===== src/rtl/mem_access_unit_pkg.sv =====
`default_nettype none
// ============================================================================
//  Module  : mem_access_unit_pkg
//  Purpose : Shared types and helpers for the load/store front-end. It holds
//            the CPU op encoding, the FSM state encoding and the
//            classification helpers (store / misalignment).
//  Ports   : none (package)
//  Rev     : 1.0  initial release
// ============================================================================
package mem_access_unit_pkg;

   // CPU request encoding as presented on the op port
   typedef enum logic [2:0] {
      op_lb  = 3'b000,
      op_lh  = 3'b001,
      op_lw  = 3'b010,
      op_lbu = 3'b011,
      op_lhu = 3'b100,
      op_sb  = 3'b101,
      op_sh  = 3'b110,
      op_sw  = 3'b111
   } op_t;

   typedef enum logic [1:0] {
      st_idle = 2'd0,
      st_rd   = 2'd1,
      st_cap  = 2'd2,
      st_wr   = 2'd3
   } state_t;

   function automatic logic is_store(input op_t op);
      return (op == op_sb) || (op == op_sh) || (op == op_sw);
   endfunction

   // Byte ops can never be misaligned; halves need an even offset and
   // words need offset 0.
   function automatic logic is_misaligned(input op_t op, input logic [1:0] off);
      logic r;
      r = 1'b0;
      case (op)
         op_lh, op_lhu, op_sh: r = off[0];
         op_lw, op_sw:         r = (off != 2'b00);
         default:              r = 1'b0;
      endcase
      return r;
   endfunction

endpackage
`default_nettype wire


===== src/rtl/mem_access_unit_lane_align.sv =====
`default_nettype none
// ============================================================================
//  Module  : mem_access_unit_lane_align
//  Purpose : Combinational lane steering for the load/store front-end, using
//            big-endian lane numbering (offset 0 = bits [31:24]).
//            - load path : pick byte/half from the word and sign/zero extend
//            - store path: replace the addressed byte/half with store data
//  Ports   : i_op    request op
//            i_off   byte offset within the word
//            i_word  word read from DataMemory
//            i_wdata store data (SB uses [7:0], SH uses [15:0])
//            o_load  extended load result
//            o_merge word with the addressed lane replaced
//  Rev     : 1.0  initial release
// ============================================================================
module mem_access_unit_lane_align
   import mem_access_unit_pkg::*;
(
   input  op_t         i_op,
   input  logic [1:0]  i_off,
   input  logic [31:0] i_word,
   input  logic [31:0] i_wdata,
   output logic [31:0] o_load,
   output logic [31:0] o_merge
);

   logic [7:0]  w_byte;
   logic [15:0] w_half;

   always_comb begin
      w_byte = 8'h00;
      case (i_off)
         2'd0:    w_byte = i_word[31:24];
         2'd1:    w_byte = i_word[23:16];
         2'd2:    w_byte = i_word[15:8];
         default: w_byte = i_word[7:0];
      endcase
      // offset bit 0 is guaranteed clear for half accesses
      w_half = i_off[1] ? i_word[15:0] : i_word[31:16];
   end

   always_comb begin
      o_load = i_word;
      case (i_op)
         op_lb:   o_load = {{24{w_byte[7]}}, w_byte};
         op_lbu:  o_load = {24'h000000, w_byte};
         op_lh:   o_load = {{16{w_half[15]}}, w_half};
         op_lhu:  o_load = {16'h0000, w_half};
         default: o_load = i_word;
      endcase
   end

   always_comb begin
      o_merge = i_word;
      case (i_op)
         op_sb: begin
            case (i_off)
               2'd0:    o_merge[31:24] = i_wdata[7:0];
               2'd1:    o_merge[23:16] = i_wdata[7:0];
               2'd2:    o_merge[15:8]  = i_wdata[7:0];
               default: o_merge[7:0]   = i_wdata[7:0];
            endcase
         end
         op_sh: begin
            if (i_off[1]) o_merge[15:0]  = i_wdata[15:0];
            else          o_merge[31:16] = i_wdata[15:0];
         end
         op_sw:   o_merge = i_wdata;
         default: o_merge = i_word;
      endcase
   end

endmodule
`default_nettype wire


===== src/rtl/mem_access_unit.sv =====
`default_nettype none
// ============================================================================
//  Module  : mem_access_unit
//  Purpose : CPU load/store front-end driving DataMemory. Converts one
//            LB/LBU/LH/LHU/LW/SB/SH/SW byte-addressed request into word
//            accesses; sub-word stores use read-modify-write. Misaligned
//            requests complete at once with err and never touch memory.
//  Ports   : clk, reset            clock / async active-high reset
//            req, op, addr, wdata  CPU request (sampled only when idle)
//            busy, done, err       status; done is a one-cycle pulse
//            rdata                 last completed load result
//            mem_addr, mem_din     DataMemory word address / write data
//            mem_wen, mem_ren      DataMemory strobes
//            mem_dout              DataMemory read data (1-cycle latency)
//  Rev     : 1.0  initial release
// ============================================================================
module mem_access_unit
   import mem_access_unit_pkg::*;
#(
   parameter int ADDR_W = 10,
   parameter int DATA_W = 32
)(
   input  logic              clk,
   input  logic              reset,
   input  logic              req,
   input  logic [2:0]        op,
   input  logic [ADDR_W+1:0] addr,
   input  logic [DATA_W-1:0] wdata,
   output logic              busy,
   output logic              done,
   output logic              err,
   output logic [DATA_W-1:0] rdata,
   output logic [ADDR_W-1:0] mem_addr,
   output logic [DATA_W-1:0] mem_din,
   output logic              mem_wen,
   output logic              mem_ren,
   input  logic [DATA_W-1:0] mem_dout
);

   state_t            r_state;
   state_t            w_state_nxt;
   op_t               r_op;
   logic [1:0]        r_off;
   logic [DATA_W-1:0] r_wdata;
   logic [DATA_W-1:0] r_merge;
   logic [DATA_W-1:0] r_rdata;
   logic [ADDR_W-1:0] r_mem_addr;
   logic              r_done;
   logic              r_err;

   op_t               w_op_in;
   logic              w_accept;
   logic              w_misalign;
   logic [DATA_W-1:0] w_load;
   logic [DATA_W-1:0] w_merge;

   assign w_op_in    = op_t'(op);
   assign w_misalign = is_misaligned(w_op_in, addr[1:0]);

   mem_access_unit_lane_align u_lane_align (
      .i_op    (r_op),
      .i_off   (r_off),
      .i_word  (mem_dout),
      .i_wdata (r_wdata),
      .o_load  (w_load),
      .o_merge (w_merge)
   );

   // Next-state and strobe decode. Strobes come from the registered state
   // only, so ren and wen can never overlap.
   always_comb begin
      w_state_nxt = r_state;
      w_accept    = 1'b0;
      busy        = (r_state != st_idle);
      mem_ren     = (r_state == st_rd);
      mem_wen     = (r_state == st_wr);
      case (r_state)
         st_idle: begin
            if (req) begin
               w_accept = 1'b1;
               if (w_misalign)             w_state_nxt = st_idle;
               else if (w_op_in == op_sw)  w_state_nxt = st_wr;
               else                        w_state_nxt = st_rd;
            end
         end
         st_rd:   w_state_nxt = st_cap;
         st_cap:  w_state_nxt = is_store(r_op) ? st_wr : st_idle;
         st_wr:   w_state_nxt = st_idle;
         default: w_state_nxt = st_idle;
      endcase
   end

   always_ff @(posedge clk or posedge reset) begin
      if (reset) begin
         r_state    <= st_idle;
         r_op       <= op_lb;
         r_off      <= 2'b00;
         r_wdata    <= '0;
         r_merge    <= '0;
         r_rdata    <= '0;
         r_mem_addr <= '0;
         r_done     <= 1'b0;
         r_err      <= 1'b0;
      end else begin
         r_state <= w_state_nxt;
         r_done  <= 1'b0;
         r_err   <= 1'b0;
         if (w_accept) begin
            r_op       <= w_op_in;
            r_off      <= addr[1:0];
            r_wdata    <= wdata;
            r_mem_addr <= addr[ADDR_W+1:2];
            if (w_misalign) begin
               r_done <= 1'b1;
               r_err  <= 1'b1;
            end
         end
         // mem_dout holds the word read during st_rd
         if (r_state == st_cap) begin
            if (is_store(r_op)) begin
               r_merge <= w_merge;
            end else begin
               r_rdata <= w_load;
               r_done  <= 1'b1;
            end
         end
         if (r_state == st_wr) r_done <= 1'b1;
      end
   end

   assign done     = r_done;
   assign err      = r_err;
   assign rdata    = r_rdata;
   assign mem_addr = r_mem_addr;
   // Full-word stores bypass the merge register entirely
   assign mem_din  = (r_op == op_sw) ? r_wdata : r_merge;

endmodule
`default_nettype wire


===== config.mk =====
export PLATFORM = asap7
export DESIGN_NAME = mem_access_unit
export DESIGN_NICKNAME = d
export VERILOG_FILES = /design/src/rtl/mem_access_unit_pkg.sv /design/src/rtl/mem_access_unit_lane_align.sv /design/src/rtl/mem_access_unit.sv
export SDC_FILE = /design/constraint.sdc
export NUM_CORES = 1
export LEC_CHECK = 0
export ABC_AREA = 1
export BUFFER_PORTS_ARGS = -buffer_cell BUFx2_ASAP7_75t_R
export CAP_MARGIN = 10
export CORE_UTILIZATION = 48
export CORNER = BC
export DETAILED_ROUTE_END_ITERATION = 6
export MAX_ROUTING_LAYER = M5
export PLACE_DENSITY = 0.71
export SYNTH_ARGS = -nofsm -noshare
export SYNTH_HDL_FRONTEND = slang
export SYNTH_SLANG_ARGS = --single-unit

===== constraint.sdc =====
# times in ps, capacitances in fF
create_clock -name clk -period 340 [get_ports clk]
set_clock_uncertainty 20 [all_clocks]
set_input_delay 34 -clock clk [delete_from_list [all_inputs] [get_ports clk]]
set_output_delay 34 -clock clk [all_outputs]
set_load 0.5 [all_outputs]

# ---- After elaboration in Yosys (flattened, before gate mapping)
# Cells that the tools add are included.
dict set report op_classes {
  n_mux 24
  eq_ne 17
  n_reduce_logical 12
  bitwise 1
}
# operator n
set ops {}
lappend ops {{$pmux 32 s4} 1}
lappend ops {{$pmux 32 s3} 1}
lappend ops {{$mux 16} 3}
lappend ops {{$mux 32} 1}
lappend ops {{$mux 8} 4}
lappend ops {{$pmux 8 s3} 1}
lappend ops {{$eq 3x3->1 const B} 7}
lappend ops {{$mux 2} 4}
lappend ops {{$pmux 2 s4} 1}
lappend ops {{$mux 1} 7}
lappend ops {{$eq 2x2->1 const B} 3}
lappend ops {{$eq 3x1->1 const B} 2}
lappend ops {{$eq 3x2->1 const B} 2}
lappend ops {{$reduce_or 3->1} 2}
lappend ops {{$eq 2x1->1 const B} 2}
lappend ops {{$logic_not 2->1} 2}
lappend ops {{$reduce_and 2->1} 2}
lappend ops {{$reduce_bool 2->1} 2}
lappend ops {{$logic_not 3->1} 1}
lappend ops {{$logic_or 1x1->1} 2}
lappend ops {{$ne 2x2->1 const B} 1}
lappend ops {{$pmux 1 s2} 1}
lappend ops {{$reduce_or 2->1} 1}
lappend ops {{$not 1->1} 1}
dict set report totals {
  word_cells 63
  in_bits 82
  register_bits 115
  output_inout_bits 79
}

# ---- Logic depth before layout (Yosys ltp)
# Gate-level depths: netlist of the first run.
dict set report depth {
  word_depth 8
  depth_mapped 8
  ltp_nobuf 7
}

# ---- Cells and area by module
# A second synthesis of the first run with hierarchy kept.
dict set report hier_totals {
  cells_unflattened 983
  hier_area_um2 120.431
}
# mod instances area_per_inst_um2 cells_each seq_area_each_um2
set modules_own_cells {}
lappend modules_own_cells {mem_access_unit 1 80.015 582 43.594}
lappend modules_own_cells {mem_access_unit_lane_align 1 40.416 401 0.000}

# ---- Worst setup path before layout of the first run
# OpenSTA, ideal clock, no wires.
dict set report synth_timing {
  path_kind {reg2out}
  startpoint {register r_op[2]}
  endpoint {output port mem_din[16]}
  arrival_ps 166.0
  t_required_ps 286.0
  path_buffers 3
  path_stages_with_launch 7
  setup_slack_ps 120.0
  cell_sequence {DFFASRHQNx1 > BUFx3 > NOR2x2 > NAND2x1 > BUFx2 > BUFx3 > AO21x1}
}
dict set report synth_between {
  elab_chain_len 2
}
# item line_no
set synth_rtl {}
lappend synth_rtl {{from (decl)} mem_access_unit.sv:42} ;# op_t r_op;
lappend synth_rtl {{from (signal assigned)} mem_access_unit.sv:96} ;# r_op <= op_lb;
lappend synth_rtl {{from (signal assigned)} mem_access_unit.sv:109} ;# r_op <= w_op_in;
lappend synth_rtl {{$eq 3x3->1} mem_access_unit.sv:136} ;# assign mem_din = (r_op == op_sw) ? r_wdata : r_merge;
lappend synth_rtl {{$mux 32} mem_access_unit.sv:136}
lappend synth_rtl {{to (decl)} mem_access_unit.sv:34} ;# output logic [DATA_W-1:0] mem_din,
# Every way passes these cells.

# ---- Worst setup path after layout of the first run
dict set report layout_timing {
  startpoint {register r_op[0]}
  endpoint {output port mem_din[3]}
}
# Same word-level chain as after synthesis.

==> metrics, run 1 <==
FF+latch count, synth around 120; CP Data Required Time around 290 ps; DP Wirelength 2.25 mm; routed vias about 11k; crit path capture type output pin; die area 324 um2; WS Path Type flop to output pin; share of Yosys cell area claimed by the top area cell type 0.355; total CTS buffers 17; leading area contributor after synthesis DFFASRHQNx1; max_cap viols 0; IO buf count 160; fin area 165 um2; asr flop ratio synth 1.00; wire length per cell just under 2 um; RSZ-0062 raised after global routing no; final setup violation count 0; worst skew pair latency 64 ps; GRT Total Usage 0.161; Seq/Total Area, Yosys 0.355; Initial Util 0.492; Worst-Margin Slew 138 ps; grt ovf 0; fin crit period between 300 and 400 ps; post-route ant nets 0; Internal between 2000 and 2500 uW; maximum VDD drop about 11000 uV; Yosys cell types 26; largest net degree at the start of global routing 57; synthesis-to-finish area growth 34.6%; router iterations before antenna repair 4; Pwr per Cell Area ~26000 nW/um2; total power draw between 4000 and 5000 uW; commonest cells in the netlist 264 x NOR2x1, 122 x INVx1, 115 x DFFASRHQNx1; Gate Count Post-Synth ~1k; crit-path max FO roughly 50; core area about 250 um2; hold crit path type primary input to flop; CTS tree done; Gate power share 0.591; Layout Utilization 0.662; Setup crit start kind flop; Mean Syn Cell Area 0.121 um2; wire length on M4 369 um; routed wl M3 1.59 mm; top post-synthesis cells by area DFFASRHQNx1 36%, NOR2x1 19%, AOI21x1 8.5%, AO21x1 8.1%, NAND2x1 5.4%; sw frac 0.451; IO Count approximately 160; setup TNS 0 ps; Sink Count 115; P_leak 0.0852 uW; die width 18.0 um; switching pwr 1930 uW; first-pass GRT wire length 5.13 mm; PostCTS Resize Cnt 0; most frequent cell after synthesis NOR2x1; row cnt between 50 and 60; CTS Root Cell BUFx4; Via density 6.46; Iteration-0 DRC Markers 184; fmax 3010 MHz; Cell Area, Synth between 100 and 150 um2; Antenna Cells 0; Slew HR 0.570; Area after DPL 140 um2; routability cong. 0.698; CTS max path bufs 2; die height 18.0 um; CTS clock-pin slew for the worst setup and hold paths approximately 12 ps; Hold WS 1.90 ps; vias in the first global route 9917; sequential fraction of design power 0.271; fraction of layout cells with a size suffix above 1 0.373; DRC 0; YS warnings 1; period utilisation layout 0.977; Final Hold Violating Endpoints 0; Slew Viols, Final 0; M2 WL 1.23 mm; drt total wl 3.28 mm; WP data arrival 278 ps; Final #Nets about 1.6k; Top FF cell, synth DFFASRHQNx1; H-tree levels 4; outcome finished, final reports clean; Clk pwr share 0.137
==> power groups by stage <==
| stage | registers, uW | logic (uW) | clock network (uW) |
|---|---|---|---|
| detailed placement | 1160 | 2290 | 0 |
| floorplan | 1070 | 1970 | 0 |
| CTS | 1150 | 2500 | 588 |
| finish | 1160 | 2520 | 587 |
| global placement | 1170 | 2280 | 0 |
| global route | 1170 | 2640 | 607 |
==> final cells by class <==
| type | count | area, um2 |
|---|---|---|
| repair buffers | 453 | 33.8 |
| clock inverters | 15 | 2.14 |
| multi-input cells | 703 | 68.3 |
| well taps | 116 | 3.38 |
| inverters | 126 | 5.60 |
| fillers | 1319 | 84.3 |
| tie cells | 115 | 5.03 |
| clock buffers | 17 | 3.37 |
| flip-flops and latches | 115 | 43.6 |
==> path summary, 6_finish.rpt <==
check,to,depth (start not counted),slack [ps],from
setup / recovery,mem_din[3],6,8,r_op[0]
hold / removal,rdata[18],5,2,mem_dout[18]
setup reg to reg,r_merge[17],6,38,r_off[1]
hold reg to reg,rdata[12],3,28,rdata[12]
max in group asynchronous,r_merge[5],6,223,reset
min in group asynchronous,r_off[1],5,6,reset
==> metal layers <==
metal	GRT usage	vias to the layer above	share of wire
M7	-	-	0
M6	-	0	0
M5	0.0292	0	0.027
M4	0.0336	93	0.11
M3	0.243	760	0.48
M2	0.299	5752	0.37
M1	-	4124	-
==> critical path, cell delays in order (launching register included) <==
cell         delay [ps]
DFFASRHQNx1          49
NOR2x2               25
NAND2x1              21
BUFx6f               25
NOR2x1               24
AO21x1               23
BUFx2                16
==> metrics by stage <==
stage                     cells  setup WS (ps)
final                      1660           7.67
after global routing       1660          0.909
after CTS                  1659           22.9
after detailed placement   1359           47.8
after global placement     1359           54.9
after floorplan            1128           73.2
==> what timing repair did <==
item,CTS,global route
endpoints found under the hold margin,161,1
endpoints found under the setup margin,5,0
hold buffers,267,1
setup buffers,1,0
==> flip-flops by register name (all words and copies together) (netlist names) <==
name      flops
r_merge      32
r_op          3
r_wdata      32
err           1
done          1
r_off         2
mem_addr     10
r_state       2
rdata        32
==> cells in the final DEF, fill, tap and decap left out, types with 3 or more instances in the layout <==
master	instances
INVx1	121
AND2x2	47
NAND2x2	3
AOI21x1	89
OR4x1	7
OAI21x1	35
NOR2x1	264
BUFx3	18
BUFx6f	7
BUFx2	428
DFFASRHQNx1	115
INVx5	8
AOI211x1	7
OA21x2	30
BUFx10	16
AOI22x1	23
NAND2x1	75
INVx3	4
AO21x1	113
TIEHIx1	115
INVx2	4
==> cells by family after synthesis <==
kind of cell           after synthesis  synth area share
AND/OR/NAND/NOR                    401             0.289
AO/OA/AOI/OAI                      299             0.263
buffers and inverters              195            0.0890
flip-flops                         115             0.355
XOR/XNOR                             3           0.00392
other                                1          0.000356
Note: power is estimated with default switching activity, not from simulation.
==> inputs of run 2 (changes only) <==
CORE_UTILIZATION = 58   (was 48)
PLACE_DENSITY = 0.83   (was 0.71)
==> metrics, run 2 (synthesis results as in run 1) <==
CP bufs+invs 3; Gate power share 0.585; CP Data Required Time about 290 ps; vias in the first global route 10.3k; most common cell after layout, fill and taps aside BUFx2; Pwr per Cell Area 26600 nW/um2; RSZ-0062 raised after global routing no; die width 16.5 um; setup TNS 0 ps; router iterations before antenna repair 4; sequential fraction of design power 0.265; CTS tree done; routability cong. 0.679; die area 274 um2; DRC 0; IO buf count 160; Initial Util 0.593; delay-heaviest family, CP buffers and inverters; slowest CP cell DFFASRHQNx1; switching pwr 1940 uW; period utilisation layout 0.961; first-pass GRT wire length 5.44 mm; fmax about 3100 MHz; die height approximately 17 um; hold crit path type primary input to flop; fraction of layout cells with a size suffix above 1 0.375; Antenna Cells 0; core area 207 um2; Clk pwr share 0.150; leading cell types in the layout, fill and taps excluded 430 x BUFx2, 264 x NOR2x1, 120 x INVx1; fin worst setup slack 13.3 ps; GRT Total Usage 0.200; synthesis-to-finish area growth 34.8%; Final #Nets 1616; Final Hold Violating Endpoints 0; CTS Root Cell BUFx4; fin area ~170 um2; crit-path max FO 48; sw frac 0.439; Slew Viols, Final 0; Sink Count 115; Slew HR 0.451; row cnt 53; worst path cell trace INVx2 -> NAND2x2 -> BUFx6f -> NOR2x1 -> AO21x1 -> BUFx2; outcome finished, final reports clean; FILL cells 858; Hold Path Origin mem_dout[24]; wire length per cell 2.14 um; Setup crit start kind flop; IO Count around 160; Via density 6.86; maximum VDD drop 8510 uV; CTS max path bufs 2; WP data arrival 273 ps; worst r2r src r_op[1]; H-tree levels 4; crit path capture type output pin; P_leak 0.0864 uW; post-route ant nets 0; grt ovf 0; Area after DPL ~140 um2; drt total wl approximately 3.5 mm; pre-CTS setup slack 67.9 ps; final setup violation count 0; Crit path largest cell delay 50 ps; WS Path Type flop to output pin; DP Wirelength approximately 2.2 mm; Internal 2470 uW; max_cap viols 0; routed vias 11.3k; total CTS buffers 17; Worst-Margin Slew 176 ps; fin crit period 327 ps; CTS clock-pin slew for the worst setup and hold paths 12 ps; largest net degree at the start of global routing 57; Iteration-0 DRC Markers 235; worst skew pair latency 67 ps; Setup crit start r_op[1]
==> run 2: cell types whose count changed in the layout (fill, tap and decap cells not counted), sizes merged <==
| cell | previous run | this run |
|---|---|---|
| BUF | 470 | 480 |
| INV | 138 | 134 |
| CKINVDC | 3 | 0 |
==> run 2: what timing repair did <==
action                                  4_1_cts  5_1_grt
hold endpoints to repair                    154        9
gates resized for setup                       0        2
endpoints found under the setup margin        0       23
setup buffers                                 0        3
hold buffers                                261        9
==> run 2: path summary, 6_finish.rpt <==
kind,depth (start not counted),to,slack (ps)
max in group asynchronous,5,r_wdata[5],200
min in group asynchronous,4,mem_addr[6],3
worst max register to register,7,r_merge[3],55
worst min-delay path,5,rdata[24],2
worst min register to register,3,rdata[12],28
worst max-delay path,6,mem_din[3],13
==> run 2: area by class of cell <==
| class | instances | area (um2) | area share |
|---|---|---|---|
| Multi-Input combinational cell | 703 | 68.3 | 0.412 |
| Sequential cell | 115 | 43.6 | 0.263 |
| Inverter | 126 | 5.60 | 0.0338 |
| Tie cell | 115 | 5.03 | 0.0304 |
| Clock inverter | 8 | 0.714 | 0.00432 |
| Tap cell | 106 | 3.09 | 0.0187 |
| Clock buffer | 24 | 4.88 | 0.0295 |
| Timing Repair Buffer | 456 | 34.3 | 0.207 |
==> run 2: power groups by stage <==
stage          Sequential (uW)  Clock, uW  Combinational (uW)
2_1_floorplan             1070          0                1970
6_report                  1170        660                2580
5_1_grt                   1180        679                2670
4_1_cts                   1160        657                2500
3_5_place_dp              1160          0                2290
3_3_place_gp              1160          0                2270
==> run 2: tightest hold or removal path, delay by kind of cell <==
kind	cells	cell delay (ps)
AO/OA/AOI/OAI	2	26
buffers and inverters	3	36
==> run 2: per-stage QoR <==
stage,utilization,instances,hold WS (ps),total power [uW]
4_1_cts,0.794,1641,0.0173,4310
2_1_floorplan,-,1128,16.9,3040
3_3_place_gp,0.675,1348,27.4,3430
3_5_place_dp,0.675,1348,27.5,3450
6_report,0.799,1653,2.27,4410
5_1_grt,0.799,1653,1.06,4530
==> run 2: metal layers <==
| metal | wire length (um) | global-route usage |
|---|---|---|
| M2 | 1100 | 0.348 |
| M3 | 1830 | 0.325 |
| M4 | 503 | 0.0393 |
| M5 | 113 | 0.0373 |
| M6 | 0 | - |
| M7 | 0 | - |
